**src/rtl/serial_magnitude_comparator.sv**
```systemverilog
// Bit-serial unsigned magnitude comparator: walks the operands MSB first through a 1-bit stage.
// Optional macro SERIAL_CMP_EARLY_EXIT_EN ends the sweep on the first unequal bit.
module serial_magnitude_comparator #(
  parameter int WIDTH = 8
) (
  input  logic             clk,
  input  logic             rst,
  input  logic             start,
  input  logic [WIDTH-1:0] a,
  input  logic [WIDTH-1:0] b,
  output logic             busy,
  output logic             done,
  output logic             eq,
  output logic             gt,
  output logic             lt
);

  localparam int IDX_W = (WIDTH > 1) ? $clog2(WIDTH) : 1;

  typedef enum logic [1:0] {
    S_IDLE = 2'd0,
    S_RUN  = 2'd1,
    S_DONE = 2'd2
  } state_t;

  state_t           state_q;
  logic [IDX_W-1:0] idx_q;
  logic [WIDTH-1:0] a_q, b_q;
  logic             decided_q, dec_gt_q;
  logic             busy_q, done_q, eq_q, gt_q, lt_q;

  logic             bit_a, bit_b;
  logic             decided_d, dec_gt_d, finish_d;

  // NOTE: every signal gets a default at the top of always_comb, so no path can infer a latch.
  always_comb begin
    bit_a     = a_q[idx_q];
    bit_b     = b_q[idx_q];
    // The first unequal bit wins; later bits never override a recorded decision.
    decided_d = decided_q | (bit_a ^ bit_b);
    dec_gt_d  = decided_q ? dec_gt_q : (bit_a & ~bit_b);
`ifdef SERIAL_CMP_EARLY_EXIT_EN
    finish_d  = (idx_q == '0) | (bit_a ^ bit_b);
`else
    finish_d  = (idx_q == '0);
`endif
  end

  // NOTE: sequential state uses non-blocking assignments only, so every register samples pre-edge values.
  always_ff @(posedge clk) begin
    if (rst) begin
      state_q   <= S_IDLE;
      idx_q     <= '0;
      a_q       <= '0;
      b_q       <= '0;
      decided_q <= 1'b0;
      dec_gt_q  <= 1'b0;
      busy_q    <= 1'b0;
      done_q    <= 1'b0;
      eq_q      <= 1'b0;
      gt_q      <= 1'b0;
      lt_q      <= 1'b0;
    end else begin
      done_q <= 1'b0;
      unique case (state_q)
        S_IDLE: begin
          if (start) begin
            a_q       <= a;
            b_q       <= b;
            idx_q     <= IDX_W'(WIDTH - 1);
            decided_q <= 1'b0;
            dec_gt_q  <= 1'b0;
            eq_q      <= 1'b0;
            gt_q      <= 1'b0;
            lt_q      <= 1'b0;
            busy_q    <= 1'b1;
            state_q   <= S_RUN;
          end
        end
        S_RUN: begin
          decided_q <= decided_d;
          dec_gt_q  <= dec_gt_d;
          if (finish_d) begin
            state_q <= S_DONE;
            busy_q  <= 1'b0;
            done_q  <= 1'b1;
            eq_q    <= ~decided_d;
            gt_q    <= decided_d & dec_gt_d;
            lt_q    <= decided_d & ~dec_gt_d;
          end else begin
            idx_q <= idx_q - IDX_W'(1);
          end
        end
        S_DONE: state_q <= S_IDLE;
        default: state_q <= S_IDLE;
      endcase
    end
  end

  assign busy = busy_q;
  assign done = done_q;
  assign eq   = eq_q;
  assign gt   = gt_q;
  assign lt   = lt_q;

endmodule

```
**config.mk**
```make
export PLATFORM = asap7
export DESIGN_NAME = serial_magnitude_comparator
export DESIGN_NICKNAME = d
export VERILOG_FILES = /design/src/rtl/serial_magnitude_comparator.sv
export SDC_FILE = /design/constraint.sdc
export NUM_CORES = 1
export LEC_CHECK = 0
export ABC_AREA = 1
export BUFFER_PORTS_ARGS = -buffer_cell BUFx2_ASAP7_75t_R
export CELL_PAD_IN_SITES_DETAIL_PLACEMENT = 0
export CELL_PAD_IN_SITES_GLOBAL_PLACEMENT = 1
export CORE_MARGIN = 1.2
export CORE_UTILIZATION = 46
export CORNER = TC
export DETAILED_ROUTE_END_ITERATION = 6
export GPL_TIMING_DRIVEN = 0
export HOLD_SLACK_MARGIN = 8.0
export PLACE_DENSITY = 0.9
export SYNTH_ARGS = -nofsm -noshare
export SYNTH_HDL_FRONTEND = slang
export SYNTH_SLANG_ARGS = --single-unit
export TNS_END_PERCENT = 20
```
**constraint.sdc**
```tcl
# times in ps, capacitances in fF
create_clock -name clk -period 390 [get_ports clk]
set_input_delay 39 -clock clk [delete_from_list [all_inputs] [get_ports clk]]
set_output_delay 39 -clock clk [all_outputs]
set_load 2 [all_outputs]
```
==> out/qor.yml <==
outcome: "completed"
synthArstFlopShare_pct: 0
syn_nets: 193
crit_chain: "BUFx12f -> INVx3 -> NAND2x1 -> NAND2x1 -> AOI21x1 -> NOR2x1 -> AOI21x1 -> OR3x1 -> AOI21x1"
cts_resized: 0
worstHoldPathCells: 3
hpwl_um: 287
hold_start: "rst"
reg2reg_to: "gt"
setup.worst_path.class: "reg2reg"
synth-simple-area-share_pct: 21.9
synth.most_common_cell: "DFFHQNx1"
ys_seq_elements: 28
synth_area_um2: 21.5
setup_violations: 0
grt_pass1_wl_um: 625
fin_worst_skew_ps: 5.88
clk_pin_slew_worst_paths_ps: 44
fp.dieW_um: 9.24
yosys_warnings: 1
drt_first_pass_iters: 4
grtUsageTotal_pct: 5.56
cts_buffers: 3
fin_util_pct: 57.9
yosysTopAreaCell: "DFFHQNx1"
rr_worst_depth: 9
tightest_slew_ps: 62.9
post_drt_wl_per_cell_um: 1.43
num_vias: 1430
cts_root_buffer: "BUFx2"
pwr_density_cell_nw_per_um2: 8390
synth_compound_area_share_pct: 29.1
route.antenna.remaining_nets: 0
ys_top_cells_by_area: "DFFHQNx1 (38%), NAND2x1 (8.9%), AOI21x1 (8.1%)"
ff2ff_setup_slack_ps: 128
hold_viol_final: 0
cts_buffer_depth: 2
drc: 0
clk_latency_ps: 52
r2r_start: "idx_q[0]"
vias_per_cell: 5.61
hold_path_end: "dec_gt_q"
required_ps: 431
cp_slowest_cell: "DFFHQNx1"
slowest_delay_ps: 67
gp_congestion: 0.479
vdd.ir_drop.worst_mv: 1.64
crit_family: "simple AND/OR/NAND/NOR gates"
h-tree-depth: 1
area_growth_pct: 17.7
grt.overflow.total: 0
drtIter0Drc: 17
critPathBufInv: 2
ys_seq_area_share_pct: 37.9
fin_tns_setup_ps: 0
multiInputGateArea_um2: 11.0
row_count: 24
seq_area_um2: 8.16
power.leakage_nw: 21.1
cp-start-kind: "register"
ys.flop_type: "DFFHQNx1"
avgSynthCellArea_um2: 0.124
postCtsSetupRepairBufs: 0
synth_comb_area_leader: "compound AO/OA/AOI/OAI gates"
synth_adder_area_share_pct: 0
slew_viol_final: 0
fin_area_um2: 25.3
fin_crit_sh_pct: 67.1
core_area_um2: 43.7
ys_top_cells_by_count: "DFFHQNx1 (28), INVx1 (26), NAND2x1 (22)"
drt-total-wl_um: 365
die_area_um2: 85.4
synth_cell_types: 21
drv_cap: 0
n_antenna_cell: 0
crit_top_cell: "AOI21x1"
total_power_uw: 213
postCtsHoldBufs: 7
grt_pass1_vias: 1433
critPathCaptureType: "register"
startpoint: "idx_q[0]"
grt_max_degree: 15
place_area_um2: 24.6
hold_path_class: "in2reg"
relSlewSlack_pct: 80.3
io_buffers: 23
finalCriticalPeriod_ps: 262
synthCells: 174
boundaryPins: 24
clock_sinks: 28
rsz0062_at_grt: "false"
synth-xor-area-share_pct: 0
worst-path-max-fanout: 8
layout.nets: 228
synth_top_area_share_pct: 37.9
chipHeight_um: 9.24
drive_above_1_share_pct: 39.1
fillers: 258
hold_ws_ps: 10.7
cts_tree: "done"
start_util_pct: 49.2
fmax_ghz: 3.82
crit_arrival_ps: 303
flip-flops by register name (all words and copies together), names as in the netlist:
register / cells
done: 1
dec_gt_q: 1
lt: 1
a_q: 8
idx_q: 3
decided_q: 1
state_q: 2
gt: 1
b_q: 8
busy: 1
eq: 1
cells by family after synthesis:
family,Yosys count
AOI/OAI and AO/OA,57
buffers and inverters,37
and+or+nand+nor,52
DFF,28
how the worst max path moves through the flow:
stage | to | slack, ps | cells past startpoint
6_report | gt | 128 | 9
4_1_cts | gt | 130 | 9
5_1_grt | gt | 115 | 9
3_5_place_dp | gt | 131 | 9
3_3_place_gp | gt | 134 | 9
2_1_floorplan | gt | 146 | 9
per-stage QoR:
step,worst slack [ps],instances
final,128,255
after global routing,115,255
after CTS,130,255
after detailed placement,131,245
after global placement,134,245
after floorplan,146,174
placed cells by master, fill, tap and decap left out:
| cell | netlist | routed |
|---|---|---|
| AND2x2 | 6 | 6 |
| AND2x4 | 1 | 1 |
| AND3x1 | 4 | 4 |
| AO21x1 | 5 | 5 |
| AO21x2 | 1 | 1 |
| AOI21x1 | 15 | 15 |
| BUFx12f | 2 | 2 |
| BUFx2 | 5 | 38 |
| BUFx6f | 1 | 1 |
| DFFHQNx1 | 28 | 28 |
| INVx1 | 26 | 26 |
| INVx2 | 1 | 1 |
| INVx3 | 2 | 2 |
| NAND2x1 | 22 | 22 |
| NAND2x2 | 1 | 1 |
| NOR2x1 | 15 | 15 |
| NOR2x2 | 1 | 1 |
| OA211x2 | 12 | 12 |
| OA21x2 | 15 | 15 |
| OAI21x1 | 9 | 9 |
| OR3x1 | 2 | 2 |
per-layer routing:
layer | part of all wire [%] | wire length, µm | GRT usage, % | vias up
M3 | 48 | 176 | 11.2 | 56
M5 | 4.1 | 15 | 2.24 | 0
M4 | 7.1 | 26 | 1.74 | 16
M6 | 0 | 0 | 0 | 0
M2 | 40 | 146 | 11.8 | 732
M1 | - | - | - | 626
M7 | 0 | 0 | 0 | -
power breakdown:
group,total (mW),switching [mW],internal (mW),leakage (nW)
clock,0.0321,0.0240,0.00811,0.205
combinational,0.0767,0.0412,0.0355,14.6
sequential,0.104,0.00682,0.0970,6.32
final cells by class:
| cell class | instances | share of cell area, % |
|---|---|---|
| plain buffers | 8 | 4.09 |
| clock buffers | 3 | 0.863 |
| inverters | 29 | 5.29 |
| multi-input cells | 109 | 43.4 |
| flip-flops and latches | 28 | 32.2 |
| well taps | 48 | 5.52 |
| repair buffers | 30 | 8.63 |
worst register-to-register path, delay by kind of cell (launching register included):
kind                   cells  stage delay, ps
AOI/OAI and AO/OA          3              49
buffers and inverters      2              47
DFF                        1              67
and+or+nand+nor            4              89
Power figures use the tool's default switching activity.
